--- config.mk ---
export PLATFORM = asap7
export DESIGN_NAME = mem_arbiter
export DESIGN_NICKNAME = d
export VERILOG_FILES = /design/src/rtl/mem_arbiter.sv
export SDC_FILE = /design/constraint.sdc
export NUM_CORES = 1
export LEC_CHECK = 0
export ABC_CLOCK_PERIOD_IN_PS = 270
export BUFFER_PORTS_ARGS = -buffer_cell BUFx3_ASAP7_75t_R
export CAP_MARGIN = 20
export CORE_ASPECT_RATIO = 1.2
export CORE_UTILIZATION = 51
export CORNER = TC
export DETAILED_ROUTE_END_ITERATION = 8
export GPL_TIMING_DRIVEN = 0
export PLACE_DENSITY = 0.86
export SLEW_MARGIN = 25
export SYNTH_ARGS = -nofsm -noshare
export SYNTH_HDL_FRONTEND = slang
export SYNTH_SLANG_ARGS = --single-unit
--- constraint.sdc ---
# times in ps, capacitances in fF
create_clock -name clk -period 270 [get_ports clk]
set_input_delay 40.5 -clock clk [delete_from_list [all_inputs] [get_ports clk]]
set_output_delay 40.5 -clock clk [all_outputs]
set_load 5 [all_outputs]
--- src/rtl/mem_arbiter.sv ---
// Shares one memory port between instruction fetch and data access, one
// transaction at a time, with alternating grants under contention and halt gating.
//
// state  | meaning
// IDLE   | waiting for a request; grants when not halted
// ACCESS | memory enabled for MEM_LAT cycles from the latched request
// RESP   | one-cycle done pulse to the owner; memory idle
module mem_arbiter #(
  parameter int MEM_LAT = 1,
  parameter int AW      = 16,
  parameter int DW      = 16
) (
  input  logic          clk,
  input  logic          rst,
  input  logic          halt,
  input  logic          f_req,
  input  logic [AW-1:0] f_addr,
  output logic          f_done,
  output logic [DW-1:0] f_rdata,
  input  logic          d_req,
  input  logic [AW-1:0] d_addr,
  input  logic [DW-1:0] d_wdata,
  input  logic          d_rd,
  input  logic          d_wr,
  output logic          d_done,
  output logic [DW-1:0] d_rdata,
  output logic          d_err,
  output logic          mem_en,
  output logic          mem_wr,
  output logic [AW-1:0] mem_addr,
  output logic [DW-1:0] mem_wdata,
  input  logic [DW-1:0] mem_rdata,
  output logic          busy
);

  typedef enum logic [1:0] {IDLE, ACCESS, RESP} state_t;

  localparam int CW = (MEM_LAT > 1) ? $clog2(MEM_LAT) : 1;
  localparam logic [CW-1:0] LAST = CW'(MEM_LAT - 1);

  state_t        state;
  logic [CW-1:0] cnt;
  logic          owner_d;
  logic          last_d;
  logic          wr_q;
  logic [AW-1:0] addr_q;
  logic [DW-1:0] wdata_q;

  logic pick_d;
  logic legal;
  logic in_access;

  // Under contention the requester that did not win last time goes first.
  assign pick_d    = d_req & (~f_req | ~last_d);
  assign legal     = d_rd ^ d_wr;
  assign in_access = (state == ACCESS);

  assign busy      = (state != IDLE);
  assign mem_en    = in_access;
  assign mem_addr  = in_access ? addr_q  : '0;
  assign mem_wdata = in_access ? wdata_q : '0;
  // Gating with rst keeps a write aborted by reset from reaching memory.
  assign mem_wr    = in_access & wr_q & (cnt == LAST) & ~rst;

  always_ff @(posedge clk) begin
    if (rst) begin
      state   <= IDLE;
      cnt     <= '0;
      owner_d <= 1'b0;
      last_d  <= 1'b0;
      wr_q    <= 1'b0;
      addr_q  <= '0;
      wdata_q <= '0;
      f_done  <= 1'b0;
      d_done  <= 1'b0;
      d_err   <= 1'b0;
      f_rdata <= '0;
      d_rdata <= '0;
    end else begin
      f_done <= 1'b0;
      d_done <= 1'b0;
      d_err  <= 1'b0;
      case (state)
        IDLE: begin
          if (!halt && (f_req || d_req)) begin
            owner_d <= pick_d;
            last_d  <= pick_d;
            cnt     <= '0;
            if (pick_d) begin
              addr_q  <= d_addr;
              wdata_q <= d_wdata;
              wr_q    <= d_wr;
              if (legal) begin
                state <= ACCESS;
              end else begin
                state   <= RESP;
                d_done  <= 1'b1;
                d_err   <= 1'b1;
                d_rdata <= '0;
              end
            end else begin
              addr_q <= f_addr;
              wr_q   <= 1'b0;
              state  <= ACCESS;
            end
          end
        end
        ACCESS: begin
          if (cnt == LAST) begin
            state <= RESP;
            if (owner_d) begin
              d_done <= 1'b1;
              if (!wr_q) d_rdata <= mem_rdata;
            end else begin
              f_done  <= 1'b1;
              f_rdata <= mem_rdata;
            end
          end else begin
            cnt <= cnt + 1'b1;
          end
        end
        RESP:    state <= IDLE;
        default: state <= IDLE;
      endcase
    end
  end

endmodule

Yosys cells after proc, flatten, opt, wreduce, memory -nomap -nowiden:

Cells that the tools add are included.

* register bits after elaboration: 72
* bits of input ports: 71

* $add $sub $neg: 1
* eq/ne operators: 7
* bitwise logic cells: 12
* multiplexer cells: 26
* reductions and logical operators: 14

Operator list (number)
* two-way mux 16 bit: 9
* one-hot mux 16 bit (2 select lines): 1
* != test 2 bit, second input constant: 6
* two-way mux 1 bit: 9
* two-way mux 2 bit: 4
* AND reduction 7 bit: 1
* inverter 1 bit: 6
* AND reduction 2 bit: 3
* AND reduction 3 bit: 2
* bitwise AND 1 bit: 4
* one-hot mux 1 bit (2 select lines): 2
* one-hot mux 2 bit (2 select lines): 1
* nonzero test 2 bit: 2
* OR reduction 3 bit: 1
* == test 2 x 1 -> 1 bit, second input constant: 1
* logical NOT 2 bit: 1
* OR reduction 2 bit: 1
* adder 1 bit, second input constant: 1
* logical AND 1 bit: 1
* logical NOT 1 bit: 1
* logical OR 1 bit: 1
* OR 1 bit: 1
* XOR 1 bit: 1

Longest topological paths before layout:

Gate-level depths: netlist (run 1).

* depth in word-level cells: 6
* depth in mapped cells: 7
* mapped depth without buffers: 5

Worst setup path before layout (run 1):

OpenSTA, ideal clock, no wires.

* kind: reg2out
* start point: reg state[0]
* end point: out mem_addr[10]
* arrival: 218.3 ps
* path slack: 11.2 ps
* path buffers: 1
* data required time: 229.5 ps
* stages on the path, launching flop included: 5
* cell sequence: DFFHQNx1 INVx1 NAND2x1 BUFx2 NOR2x1

* cells in the longest elaborated chain, start to end: 2

RTL lines
* start: declaration: line 41 `state_t state;`
* start signal: assignment: line 67 `state <= IDLE;`
* start signal: assignment: line 94 `state <= ACCESS;`
* start signal: assignment: line 96 `state <= RESP;`
* == test 2 x 1 -> 1 bit: line 56 `assign in_access = (state == ACCESS);`
* two-way mux 16 bit: line 60 `assign mem_addr = in_access ? addr_q : '0;`
* end: declaration: line 30 `output logic [AW-1:0] mem_addr,`

No other way between the ends.

Worst setup path in the final report (run 1):

* start point: reg state[0]
* end point: out mem_addr[9]

Same word-level chain as after synthesis.

==> impl_metrics.prom, run 1 <==
# TYPE chip_impl_metric gauge
chip_impl_info{name="timing.critical_path.slowest_stage_cell",value="DFFHQNx2_ASAP7_75t_R"} 1
chip_impl_metric{name="die_w",unit="microns"} 11.1
chip_impl_metric{name="clk_pin_slew",unit="ps"} 34
chip_impl_metric{name="critPathMaxStageDelay",unit="ps"} 66
chip_impl_info{name="worst_setup_path_start_kind",value="flip-flop"} 1
chip_impl_metric{name="cp.required",unit="ps"} 230
chip_impl_metric{name="initial_core_util",unit="%"} 52.8
chip_impl_info{name="netlist_top_cells_area",value="DFFHQNx1_ASAP7_75t_R 41%, OA211x2_ASAP7_75t_R 17%, NAND2x1_ASAP7_75t_R 7.0%"} 1
chip_impl_metric{name="place.gp.congestion",unit=""} 0.553
chip_impl_metric{name="power.share.combinational",unit="%"} 23.4
chip_impl_metric{name="post-route-drc-count",unit=""} 0
chip_impl_metric{name="vdd_ir_drop_max",unit="uV"} 4130
chip_impl_metric{name="h-tree-depth",unit=""} 3
chip_impl_metric{name="synth_sequential_area_ratio",unit="%"} 41.3
chip_impl_metric{name="number_of_vias_per_cell_after_detailed_routing",unit=""} 6.58
chip_impl_metric{name="synth_area",unit="sq um"} 50.2
chip_impl_info{name="synth_area_leader_cell",value="DFFHQNx1_ASAP7_75t_R"} 1
chip_impl_info{name="unrepaired_setup_endpoints_after_global_routing",value="yes"} 1
chip_impl_metric{name="pin_count",unit=""} 141
chip_impl_metric{name="netlist.area_leader.share",unit="%"} 41.3
chip_impl_metric{name="postRouteAntennaNets",unit=""} 0
chip_impl_info{name="critical_path.cell_chain",value="INVx2 > BUFx6f > NAND2x2 > BUFx6f > NOR2x1 > BUFx3"} 1
chip_impl_metric{name="clk-insertion-delay-late",unit="ps"} 63
chip_impl_metric{name="antenna_cells_inserted",unit=""} 0
chip_impl_metric{name="cts_buffers",unit=""} 9
chip_impl_metric{name="detailroute.via_count",unit=""} 4345
chip_impl_metric{name="yosys.cell_types.count",unit=""} 27
chip_impl_metric{name="yosys_warnings",unit=""} 1
chip_impl_info{name="holdCritPathClass",value="input port to flip-flop"} 1
chip_impl_info{name="critical-path-top-cell-by-count",value="BUFx6f_ASAP7_75t_R"} 1
chip_impl_metric{name="grt_max_degree",unit=""} 13
chip_impl_metric{name="power.switching_fraction",unit="%"} 27.4
chip_impl_metric{name="synth_area_per_cell",unit="sq um"} 0.125
chip_impl_metric{name="footprint_of_the_multi_input_gates",unit="sq um"} 24.3
chip_impl_metric{name="design.core.area",unit="sq um"} 95.0
chip_impl_metric{name="finalSetupViolCount",unit=""} 34
chip_impl_info{name="synth_most_common_cell",value="OA211x2_ASAP7_75t_R"} 1
chip_impl_metric{name="compound_gate_portion_of_the_synthesized_area",unit="%"} 26.3
chip_impl_info{name="critical_path.top_delay_family",value="buffers and inverters"} 1
chip_impl_metric{name="timing.final.hold_violations",unit=""} 0
chip_impl_metric{name="achievable-frequency",unit="GHz"} 3.51
chip_impl_metric{name="wl_m3",unit="microns"} 607
chip_impl_metric{name="register_area",unit="sq um"} 20.7
chip_impl_metric{name="worst-endpoint-arrival",unit="ps"} 245
chip_impl_metric{name="finalNetCount",unit=""} 648
chip_impl_metric{name="wl_per_cell",unit="microns"} 1.90
chip_impl_info{name="dominant_combinational_cell_family_by_area_after_synthesis",value="compound AO/OA/AOI/OAI gates"} 1
chip_impl_metric{name="share_of_cells_above_drive_strength_1",unit="%"} 56.2
chip_impl_metric{name="quantity_of_i_o_buffers_inserted_on_ports",unit=""} 139
chip_impl_metric{name="final.setup_skew",unit="ps"} 4.75
chip_impl_metric{name="finish.utilization",unit="%"} 74.6
chip_impl_metric{name="post-route-min-period",unit="ps"} 285
chip_impl_metric{name="final_min_period_over_clock_period",unit="%"} 106
chip_impl_metric{name="areaGrowthSynthToFinish",unit="%"} 41.2
chip_impl_metric{name="synth_adder_area_share",unit="%"} 0
chip_impl_metric{name="yosys.area_share.simple",unit="%"} 20.6
chip_impl_info{name="violated_checks",value="negative setup slack"} 1
chip_impl_metric{name="gate_count_after_technology_mapping",unit=""} 402
chip_impl_metric{name="floorplan.die.height",unit="microns"} 12.9
chip_impl_metric{name="power-per-cell-area",unit="mW/mm^2"} 11100
chip_impl_metric{name="worst-slew-pin-transition",unit="ps"} 55.9
chip_impl_metric{name="detail_route.iter0.violations",unit=""} 98
chip_impl_info{name="synth_common_cells",value="74 x OA211x2_ASAP7_75t_R, 71 x DFFHQNx1_ASAP7_75t_R, 60 x INVx1_ASAP7_75t_R, 40 x NAND2x1_ASAP7_75t_R, 30 x BUFx2_ASAP7_75t_R"} 1
chip_impl_metric{name="grt_first_pass_wirelength",unit="microns"} 1940
chip_impl_metric{name="wirelength",unit="microns"} 1260
chip_impl_metric{name="core.rowCount",unit=""} 39
chip_impl_metric{name="worstPathMaxFanout",unit=""} 5
chip_impl_metric{name="worstPathBufferInverterCount",unit=""} 4
chip_impl_info{name="cts_tree",value="done"} 1
chip_impl_metric{name="worst_hold_slack",unit="ps"} 4.64
chip_impl_metric{name="slew_headroom",unit="%"} 82.5
chip_impl_info{name="endpoint_kind",value="output pin"} 1
chip_impl_metric{name="p_sw",unit="uW"} 216
chip_impl_metric{name="n_fill_cell",unit=""} 479
chip_impl_metric{name="tns",unit="ps"} -414
chip_impl_metric{name="drt_first_pass_iters",unit=""} 3
chip_impl_metric{name="layout_setup_ws",unit="ps"} -15.0
chip_impl_info{name="outcome",value="finished with violations"} 1
chip_impl_metric{name="wl_m2",unit="microns"} 426
chip_impl_metric{name="dp_hpwl",unit="microns"} 962
chip_impl_metric{name="grt.total_usage",unit="%"} 10.6
chip_impl_info{name="crit_type",value="flip-flop to output pin"} 1
chip_impl_metric{name="share_of_the_synthesized_netlist_area_taken_by_xor_and_xnor_gates",unit="%"} 0.320
chip_impl_metric{name="dp_worst_setup_slack",unit="ps"} -14.7
chip_impl_metric{name="pwr-share-seq",unit="%"} 44.6
chip_impl_metric{name="die-area",unit="sq um"} 142
chip_impl_metric{name="report.power.total",unit="uW"} 789
chip_impl_metric{name="ys_ff_latch",unit=""} 71
chip_impl_metric{name="cap_violations",unit=""} 0
chip_impl_metric{name="internal_power",unit="uW"} 573
chip_impl_metric{name="leakagePower",unit="nW"} 75.3
chip_impl_info{name="clk_root_buffer_cell",value="BUFx2_ASAP7_75t_R"} 1
chip_impl_metric{name="drv_slew",unit=""} 0
chip_impl_metric{name="max-clock-path-buffers",unit=""} 2
chip_impl_info{name="dominantRegCellSynth",value="DFFHQNx1_ASAP7_75t_R"} 1
chip_impl_metric{name="share_clk_of_total_power",unit="%"} 32.0
chip_impl_metric{name="clock-sinks",unit=""} 71
chip_impl_metric{name="grt_overflow",unit=""} 0
chip_impl_metric{name="ys_async_sr_fraction",unit="%"} 0
chip_impl_metric{name="grt_pass1_vias",unit=""} 4303
chip_impl_metric{name="mappedNetlistNets",unit=""} 473
chip_impl_metric{name="wl_m4",unit="microns"} 147
-- power by group through the flow --
stage | Combinational (mW) | Sequential [mW] | Clock, mW
final | 0.185 | 0.352 | 0.252
after global routing | 0.192 | 0.353 | 0.262
after CTS | 0.177 | 0.352 | 0.253
after detailed placement | 0.167 | 0.365 | 0
after global placement | 0.165 | 0.365 | 0
after floorplan | 0.114 | 0.364 | 0
-- layer usage --
| layer | share of wire [%] | GRT usage (%) |
|---|---|---|
| M2 | 34 | 21.3 |
| M3 | 48 | 22.0 |
| M4 | 12 | 3.82 |
| M5 | 6.0 | 4.91 |
| M6 | 0 | 0 |
| M7 | 0 | 0 |
-- final cells by class --
cell class                      count  share of cell area, %
Tap cell                           78                   3.21
Clock buffer                       15                   2.86
Multi-Input combinational cell    232                   34.3
Sequential cell                    71                   29.3
Inverter                           62                   3.89
Timing Repair Buffer              165                   21.1
Clock inverter                      1                  0.144
Buffer                             36                   5.25
-- timing repair --
action                                  CTS  global route
gates cloned                              1             0
endpoints found under the setup margin   54            48
setup buffers                             5             2
hold endpoints to repair                 11             9
pin swaps                                 1             0
hold buffers                              9             9
gates resized for setup                  38            25
-- worst paths after layout --
check,start,to,slack (ps),cells after the start
worst max-delay path,state[0],mem_addr[9],-15,6
worst min-delay path,d_wr,wr_q,5,4
worst max register to register,state[1],d_rdata[13],8,8
worst min register to register,d_rdata[14],d_rdata[14],52,1
-- logic make-up after synthesis --
group                  after synthesis
AO/OA/AOI/OAI                      115
XOR/XNOR                             1
AND/OR/NAND/NOR                    116
buffers and inverters               99
flip-flops                          71
-- state kept, by name, indices dropped and copies added, names as in the netlist --
signal,count
d_rdata,16
f_done,1
d_err,1
addr_q,16
wdata_q,16
wr_q,1
f_rdata,16
state,2
d_done,1
last_d,1
-- worst reg2reg max path, stage delays in order (launching register included) --
cell,delay (ps)
DFFHQNx1_ASAP7_75t_R,59
BUFx6f_ASAP7_75t_R,23
BUFx3_ASAP7_75t_R,22
NAND2x2_ASAP7_75t_R,9
OR3x1_ASAP7_75t_R,32
BUFx6f_ASAP7_75t_R,25
OA21x2_ASAP7_75t_R,26
BUFx2_ASAP7_75t_R,32
AOI22x1_ASAP7_75t_R,21
-- metrics by stage --
stage	instances	cell area, sq um
after floorplan	402	50.2
after global placement	619	64.6
after detailed placement	619	64.6
after CTS	650	69.2
after global routing	660	70.8
final	660	70.8
-- layout by cell type (no fill, tap or decap) --
master                synthesis  routed
AND2x2_ASAP7_75t_R            2       1
AND2x4_ASAP7_75t_R            0       1
AND3x1_ASAP7_75t_R           29      28
AND3x2_ASAP7_75t_R            0       1
AND4x1_ASAP7_75t_R            3       3
AO211x2_ASAP7_75t_R           2       2
AO21x1_ASAP7_75t_R           17      17
AO21x2_ASAP7_75t_R            1       1
AO32x1_ASAP7_75t_R            1       1
AOI211x1_ASAP7_75t_R          1       1
AOI21x1_ASAP7_75t_R           1       1
AOI22x1_ASAP7_75t_R           6       6
BUFx10_ASAP7_75t_R            0       4
BUFx12f_ASAP7_75t_R           0       2
BUFx2_ASAP7_75t_R            30      48
BUFx24_ASAP7_75t_R            0       1
BUFx3_ASAP7_75t_R             2     136
BUFx4f_ASAP7_75t_R            1       4
BUFx6f_ASAP7_75t_R            4      21
DFFHQNx1_ASAP7_75t_R         71      69
DFFHQNx2_ASAP7_75t_R          0       2
INVx1_ASAP7_75t_R            60      59
INVx2_ASAP7_75t_R             2       3
INVx5_ASAP7_75t_R             0       1
NAND2x1_ASAP7_75t_R          40      39
NAND2x2_ASAP7_75t_R           1       2
NOR2x1_ASAP7_75t_R           18      10
NOR2x2_ASAP7_75t_R            1       9
OA211x2_ASAP7_75t_R          74      74
OA21x2_ASAP7_75t_R           12      12
OR2x2_ASAP7_75t_R             1       1
OR3x1_ASAP7_75t_R            20      20
OR4x1_ASAP7_75t_R             1       1
XOR2x2_ASAP7_75t_R            1       1
Note: power is estimated with default switching activity, not from simulation.
==> run 2, diff against run 1 <==
- GPL_TIMING_DRIVEN: 0 -> unset
- SLEW_MARGIN: 25 -> 20
==> run 2 against run 1 <==
Against the previous run: the flow still finishes with violations (negative setup slack); hold slack better by 1.3 ps; flip-flop and latch count unchanged; largest power group unchanged; clock skew is 0.43 ps higher; global-route usage down 1.1 points.
==> impl_metrics.prom, run 2 (synthesis gave the netlist of run 1 again) <==
# TYPE chip_impl_metric gauge
chip_impl_metric{name="power.share.combinational",unit="%"} 24.3
chip_impl_metric{name="grt.total_usage",unit="%"} 9.59
chip_impl_metric{name="grt_pass1_vias",unit=""} 3982
chip_impl_metric{name="initial_core_util",unit="%"} 52.8
chip_impl_info{name="final_cell_mix",value="145 x BUFx3_ASAP7_75t_R, 74 x OA211x2_ASAP7_75t_R, 69 x DFFHQNx1_ASAP7_75t_R"} 1
chip_impl_metric{name="clk-insertion-delay-late",unit="ps"} 62
chip_impl_metric{name="final_min_period_over_clock_period",unit="%"} 102
chip_impl_metric{name="share_clk_of_total_power",unit="%"} 25.3
chip_impl_metric{name="final.setup_skew",unit="ps"} 5.18
chip_impl_metric{name="design.core.area",unit="sq um"} 95.0
chip_impl_metric{name="place.gp.congestion",unit=""} 0.550
chip_impl_metric{name="leakagePower",unit="nW"} 68.8
chip_impl_metric{name="grt_overflow",unit=""} 0
chip_impl_metric{name="slew_headroom",unit="%"} 68.4
chip_impl_metric{name="pin_count",unit=""} 141
chip_impl_metric{name="power-per-cell-area",unit="mW/mm^2"} 10400
chip_impl_metric{name="vdd_ir_drop_max",unit="uV"} 4070
chip_impl_metric{name="areaGrowthSynthToFinish",unit="%"} 33.8
chip_impl_metric{name="number_of_vias_per_cell_after_detailed_routing",unit=""} 6.61
chip_impl_metric{name="h-tree-depth",unit=""} 3
chip_impl_info{name="clk_root_buffer_cell",value="BUFx2_ASAP7_75t_R"} 1
chip_impl_metric{name="number_of_cell_instances_on_the_worst_register_to_register_path",unit=""} 6
chip_impl_metric{name="drv_slew",unit=""} 0
chip_impl_metric{name="quantity_of_i_o_buffers_inserted_on_ports",unit=""} 140
chip_impl_metric{name="timing.reg2reg.setup_slack",unit="ps"} 9
chip_impl_metric{name="wl_m3",unit="microns"} 552
chip_impl_metric{name="timing.final.hold_violations",unit=""} 0
chip_impl_metric{name="max-clock-path-buffers",unit=""} 2
chip_impl_info{name="unrepaired_setup_endpoints_after_global_routing",value="yes"} 1
chip_impl_info{name="min_from",value="d_wr"} 1
chip_impl_metric{name="internal_power",unit="uW"} 495
chip_impl_metric{name="grt_first_pass_wirelength",unit="microns"} 1780
chip_impl_metric{name="cts_buffers",unit=""} 9
chip_impl_metric{name="clk_pin_slew",unit="ps"} 33
chip_impl_metric{name="tns",unit="ps"} -82.4
chip_impl_info{name="violated_checks",value="negative setup slack"} 1
chip_impl_info{name="cts_tree",value="done"} 1
chip_impl_metric{name="detail_route.iter0.violations",unit=""} 107
chip_impl_metric{name="achievable-frequency",unit="GHz"} 3.62
chip_impl_info{name="holdCritPathClass",value="input port to flip-flop"} 1
chip_impl_metric{name="postRouteAntennaNets",unit=""} 0
chip_impl_info{name="outcome",value="finished with violations"} 1
chip_impl_info{name="worst_r2r_endpoint",value="addr_q[1]"} 1
chip_impl_metric{name="n_fill_cell",unit=""} 487
chip_impl_metric{name="die_w",unit="microns"} 11.1
chip_impl_metric{name="cp.required",unit="ps"} 230
chip_impl_metric{name="finalSetupViolCount",unit=""} 30
chip_impl_metric{name="worstPathMaxFanout",unit=""} 8
chip_impl_metric{name="placed_cell_area",unit="sq um"} 63.0
chip_impl_metric{name="dp_hpwl",unit="microns"} 856
chip_impl_metric{name="worst-slew-pin-transition",unit="ps"} 101
chip_impl_metric{name="detailroute.via_count",unit=""} 4200
chip_impl_metric{name="finish.instance_area",unit="sq um"} 67.2
chip_impl_metric{name="worst_hold_path.num_cells",unit=""} 4
chip_impl_metric{name="wirelength",unit="microns"} 1150
chip_impl_metric{name="floorplan.die.height",unit="microns"} 12.9
chip_impl_metric{name="wl_per_cell",unit="microns"} 1.80
chip_impl_metric{name="worst-endpoint-arrival",unit="ps"} 236
chip_impl_info{name="crit_type",value="flip-flop to output pin"} 1
chip_impl_info{name="endpoint_kind",value="output pin"} 1
chip_impl_metric{name="share_of_cells_above_drive_strength_1",unit="%"} 53.9
chip_impl_metric{name="drt_first_pass_iters",unit=""} 4
chip_impl_metric{name="grt_max_degree",unit=""} 38
chip_impl_metric{name="antenna_cells_inserted",unit=""} 0
chip_impl_metric{name="clock-sinks",unit=""} 71
chip_impl_metric{name="core.rowCount",unit=""} 39
chip_impl_metric{name="p_sw",unit="uW"} 205
chip_impl_metric{name="post-route-drc-count",unit=""} 0
chip_impl_metric{name="cap_violations",unit=""} 0
chip_impl_metric{name="die-area",unit="sq um"} 142
chip_impl_metric{name="post-route-min-period",unit="ps"} 276
chip_impl_info{name="most_common_cell_after_layout_fill_and_taps_aside",value="BUFx3_ASAP7_75t_R"} 1
chip_impl_info{name="r2r-start",value="state[1]"} 1
chip_impl_metric{name="wl_m4",unit="microns"} 146
chip_impl_metric{name="layout_setup_ws",unit="ps"} -6.08
chip_impl_metric{name="finalNetCount",unit=""} 624
chip_impl_metric{name="power.switching_fraction",unit="%"} 29.2
chip_impl_info{name="worst_setup_path_start_kind",value="flip-flop"} 1
chip_impl_metric{name="pwr-share-seq",unit="%"} 50.3
chip_impl_info{name="holdPathEnd",value="wr_q"} 1
chip_impl_metric{name="wl_m2",unit="microns"} 374
-- run 2: cell count changes in the layout (fill, tap and decap cells not counted), moves of 2 or more --
cell / delta
INVx3_ASAP7_75t_R: +3
BUFx10_ASAP7_75t_R: -3
NOR2x1_ASAP7_75t_R: +4
BUFx2_ASAP7_75t_R: -21
BUFx6f_ASAP7_75t_R: -8
BUFx3_ASAP7_75t_R: +9
NOR2x2_ASAP7_75t_R: -4
BUFx12f_ASAP7_75t_R: -2
-- run 2: per-stage QoR --
step	hold WS, ps	utilization, %	total power, mW	cells	setup WS [ps]
6_report	5.92	70.7	0.700	635	-6.08
5_1_grt	1.42	70.7	0.719	635	-16.7
4_1_cts	1.98	69.4	0.696	623	-4.35
3_5_place_dp	52.8	66.4	0.525	596	9.95
3_3_place_gp	52.1	66.4	0.523	596	14.6
2_1_floorplan	35.2	-	0.478	402	11.2
-- run 2: layout make-up --
cell class | instances | area [sq um] | share of cell area (%)
well taps | 78 | 2.27 | 3.39
repair buffers | 177 | 16.0 | 23.8
clock inverters | 2 | 0.146 | 0.217
inverters | 62 | 2.78 | 4.15
clock buffers | 13 | 1.21 | 1.80
multi-input cells | 232 | 24.0 | 35.7
flip-flops and latches | 71 | 20.7 | 30.9
-- run 2: power groups by stage --
stage | registers, mW | clock network (mW) | logic (mW)
2_1_floorplan | 0.364 | 0 | 0.114
3_3_place_gp | 0.366 | 0 | 0.158
3_5_place_dp | 0.366 | 0 | 0.159
4_1_cts | 0.352 | 0.178 | 0.166
5_1_grt | 0.353 | 0.188 | 0.178
6_report | 0.352 | 0.177 | 0.170
-- run 2: layer usage --
layer | up-vias | GRT usage, % | part of all wire (%)
M7 | - | 0 | 0
M6 | 0 | 0 | 0
M5 | 0 | 4.88 | 6.2
M4 | 80 | 4.24 | 13
M3 | 320 | 18.8 | 48
M2 | 2132 | 19.3 | 33
M1 | 1668 | - | -
-- run 2: worst max-delay path by stage --
stage / start / to / slack, ps / cells after the start
after floorplan: state[0] / mem_addr[10] / 11 / 4
after global placement: state[1] / addr_q[2] / 15 / 5
after detailed placement: state[1] / addr_q[1] / 10 / 5
after CTS: state[1] / mem_wr / -4 / 4
after global routing: state[1] / mem_addr[14] / -17 / 4
final: state[0] / mem_addr[14] / -6 / 5
-- run 2: what timing repair did --
action	CTS	global route
setup endpoints to repair	34	71
endpoints found under the hold margin	9	11
setup buffers	4	1
gates cloned	1	0
pin swaps	0	1
hold buffers	7	11
gates resized for setup	22	11
-- run 2: critical path, stage by stage, from the launching register on --
cell and delay (ps):
DFFHQNx2_ASAP7_75t_R 67, INVx3_ASAP7_75t_R 15, NAND2x2_ASAP7_75t_R 20, BUFx6f_ASAP7_75t_R 28, NOR2x1_ASAP7_75t_R 13, BUFx3_ASAP7_75t_R 26
==> run 3, diff against run 2 <==
- BUFFER_PORTS_ARGS: -buffer_cell BUFx3_ASAP7_75t_R -> -buffer_cell BUFx4_ASAP7_75t_R
==> run 3 against run 2 <==
Against the previous run: the flow still finishes with violations (negative setup slack); core utilization rose by 6.0 points; final cell count fell by 0.16%; sequential share of layout area fell by 2.4 points; die area unchanged; sequential power about the same.
==> impl_metrics.prom, run 3 (synthesis gave the netlist of run 1 again) <==
# TYPE chip_impl_metric gauge
chip_impl_metric{name="quantity_of_i_o_buffers_inserted_on_ports",unit=""} 140
chip_impl_info{name="outcome",value="finished with violations"} 1
chip_impl_info{name="endpoint_kind",value="output pin"} 1
chip_impl_metric{name="grt_max_degree",unit=""} 62
chip_impl_metric{name="timing.reg2reg.setup_slack",unit="ps"} -4
chip_impl_metric{name="h-tree-depth",unit=""} 3
chip_impl_metric{name="finalSetupViolCount",unit=""} 46
chip_impl_metric{name="layout_setup_ws",unit="ps"} -12.2
chip_impl_info{name="cts_tree",value="done"} 1
chip_impl_metric{name="p_sw",unit="uW"} 219
chip_impl_metric{name="final_min_period_over_clock_period",unit="%"} 105
chip_impl_metric{name="worst-slew-pin-transition",unit="ps"} 106
chip_impl_metric{name="wl_m3",unit="microns"} 594
chip_impl_metric{name="postRouteAntennaNets",unit=""} 0
chip_impl_metric{name="finalNetCount",unit=""} 622
chip_impl_metric{name="detail_route.iter0.violations",unit=""} 142
chip_impl_metric{name="internal_power",unit="uW"} 553
chip_impl_metric{name="wl_m2",unit="microns"} 418
chip_impl_metric{name="leakagePower",unit="nW"} 82.3
chip_impl_metric{name="clk_pin_slew",unit="ps"} 37
chip_impl_metric{name="slew_headroom",unit="%"} 66.9
chip_impl_metric{name="die_w",unit="microns"} 11.1
chip_impl_metric{name="wl_m4",unit="microns"} 147
chip_impl_metric{name="place.gp.congestion",unit=""} 0.540
chip_impl_metric{name="drt_first_pass_iters",unit=""} 4
chip_impl_metric{name="design.core.area",unit="sq um"} 95.0
chip_impl_metric{name="dp_hpwl",unit="microns"} 861
chip_impl_metric{name="grt.total_usage",unit="%"} 10.0
chip_impl_metric{name="finish.cell_count_without_fillers",unit=""} 634
chip_impl_metric{name="floorplan.die.height",unit="microns"} 12.9
chip_impl_info{name="timing.critical_path.slowest_stage_cell",value="DFFHQNx2_ASAP7_75t_R"} 1
chip_impl_metric{name="cap_violations",unit=""} 0
chip_impl_metric{name="finish.utilization",unit="%"} 76.7
chip_impl_metric{name="worstPathMaxFanout",unit=""} 6
chip_impl_metric{name="power.share.combinational",unit="%"} 25.5
chip_impl_metric{name="numPlacedInstances",unit=""} 598
chip_impl_metric{name="n_fill_cell",unit=""} 422
chip_impl_info{name="holdPathEnd",value="d_rdata[14]"} 1
chip_impl_metric{name="wirelength",unit="microns"} 1240
chip_impl_metric{name="core.rowCount",unit=""} 39
chip_impl_metric{name="drv_slew",unit=""} 0
chip_impl_metric{name="dp_worst_setup_slack",unit="ps"} 7.17
chip_impl_metric{name="worst-endpoint-arrival",unit="ps"} 242
chip_impl_metric{name="wl_per_cell",unit="microns"} 1.95
chip_impl_metric{name="cp.required",unit="ps"} 230
chip_impl_metric{name="antenna_cells_inserted",unit=""} 0
chip_impl_metric{name="final.setup_skew",unit="ps"} 5.54
chip_impl_metric{name="achievable-frequency",unit="GHz"} 3.54
chip_impl_info{name="unrepaired_setup_endpoints_after_global_routing",value="yes"} 1
chip_impl_info{name="min_from",value="mem_rdata[14]"} 1
chip_impl_metric{name="grt_pass1_vias",unit=""} 3959
chip_impl_metric{name="initial_core_util",unit="%"} 52.8
chip_impl_metric{name="power-per-cell-area",unit="mW/mm^2"} 10600
chip_impl_metric{name="worst_hold_path.num_cells",unit=""} 3
chip_impl_metric{name="number_of_vias_per_cell_after_detailed_routing",unit=""} 6.73
chip_impl_metric{name="max-clock-path-buffers",unit=""} 2
chip_impl_metric{name="timing.final.hold_violations",unit=""} 0
chip_impl_info{name="crit_type",value="flip-flop to output pin"} 1
chip_impl_metric{name="worst_hold_slack",unit="ps"} 4.26
chip_impl_metric{name="areaGrowthSynthToFinish",unit="%"} 45.2
chip_impl_info{name="critical-path-top-cell-by-count",value="BUFx6f_ASAP7_75t_R"} 1
chip_impl_metric{name="number_of_cell_instances_on_the_worst_register_to_register_path",unit=""} 8
chip_impl_info{name="clk_root_buffer_cell",value="BUFx2_ASAP7_75t_R"} 1
chip_impl_metric{name="die-area",unit="sq um"} 142
chip_impl_metric{name="pwr-share-seq",unit="%"} 45.6
chip_impl_metric{name="post-route-min-period",unit="ps"} 282
chip_impl_info{name="r2r-start",value="state[1]"} 1
chip_impl_metric{name="footprint_of_the_multi_input_gates",unit="sq um"} 24.5
chip_impl_metric{name="power.switching_fraction",unit="%"} 28.4
chip_impl_info{name="violated_checks",value="negative setup slack"} 1
chip_impl_metric{name="clock-sinks",unit=""} 71
chip_impl_metric{name="report.power.total",unit="uW"} 772
chip_impl_metric{name="vdd_ir_drop_max",unit="uV"} 4370
chip_impl_metric{name="share_clk_of_total_power",unit="%"} 28.9
chip_impl_info{name="critical_path.cell_chain",value="INVx3 > NAND2x2 > BUFx6f > NOR2x1 > BUFx6f"} 1
chip_impl_metric{name="register_area",unit="sq um"} 20.7
chip_impl_info{name="most_common_cell_after_layout_fill_and_taps_aside",value="BUFx4_ASAP7_75t_R"} 1
chip_impl_metric{name="grt_first_pass_wirelength",unit="microns"} 1860
chip_impl_metric{name="share_of_cells_above_drive_strength_1",unit="%"} 54.1
chip_impl_metric{name="post-route-drc-count",unit=""} 0
chip_impl_info{name="worst_setup_path_start_kind",value="flip-flop"} 1
chip_impl_info{name="final_cell_mix",value="106 x BUFx4_ASAP7_75t_R, 74 x OA211x2_ASAP7_75t_R, 69 x DFFHQNx1_ASAP7_75t_R"} 1
chip_impl_metric{name="pin_count",unit=""} 141
chip_impl_metric{name="cts_buffers",unit=""} 9
chip_impl_metric{name="clk-insertion-delay-late",unit="ps"} 64
chip_impl_metric{name="detailroute.via_count",unit=""} 4268
chip_impl_metric{name="critPathMaxStageDelay",unit="ps"} 68
chip_impl_metric{name="grt_overflow",unit=""} 0
chip_impl_info{name="worst_r2r_endpoint",value="wdata_q[2]"} 1
chip_impl_info{name="holdCritPathClass",value="input port to flip-flop"} 1
## run 3: power by group through the flow
| stage | registers (mW) | logic, mW | clock network [mW] |
|---|---|---|---|
| global placement | 0.366 | 0.166 | 0 |
| CTS | 0.352 | 0.178 | 0.224 |
| global route | 0.353 | 0.204 | 0.233 |
| detailed placement | 0.366 | 0.168 | 0 |
| finish | 0.352 | 0.197 | 0.223 |
| floorplan | 0.364 | 0.114 | 0 |
## run 3: worst max-delay path: cells and delay by family, from the launching register on
kind / cells / cell delay (ps)
simple gates: 2 / 40
flops: 1 / 68
buf+inv: 3 / 66
## run 3: timing repair
action / in CTS / in global routing
endpoints found under the hold margin: 3 / 0
endpoints found under the setup margin: 34 / 74
pin swaps: 10 / 18
setup buffers: 4 / 10
resized for setup: 90 / 26
hold buffers: 1 / 0
gates cloned: 1 / 4
## run 3: how the worst max path moves through the flow
stage / end / from / depth (start not counted)
after global placement: mem_addr[8] / state[0] / 5
after global routing: mem_addr[14] / state[0] / 5
after floorplan: mem_addr[10] / state[0] / 4
after CTS: mem_addr[8] / state[0] / 5
after detailed placement: mem_addr[8] / state[0] / 5
final: mem_addr[8] / state[0] / 5
## run 3: per-layer routing
layer	share of wire [%]	vias to the layer above	track usage (%)
M7	0	-	0
M6	0	0	0
M5	6.2	2	4.80
M4	12	85	4.41
M3	48	312	19.4
M2	34	2202	20.7
M1	-	1667	-
## run 3: stage by stage
stage | TNS, ps | instance area [sq um]
global route | -661 | 72.9
finish | -221 | 72.9
global placement | 0 | 65.4
detailed placement | 0 | 65.4
CTS | -96.4 | 70.2
floorplan | 0 | 50.2
## run 3: layout make-up
| type | count | share of cell area (%) |
|---|---|---|
| multi-input combinational | 234 | 33.6 |
| sequential | 71 | 28.5 |
| timing repair buffer | 173 | 28.4 |
| inverter | 62 | 3.90 |
| tap | 78 | 3.12 |
| clock buffer | 14 | 2.26 |
| clock inverter | 2 | 0.260 |
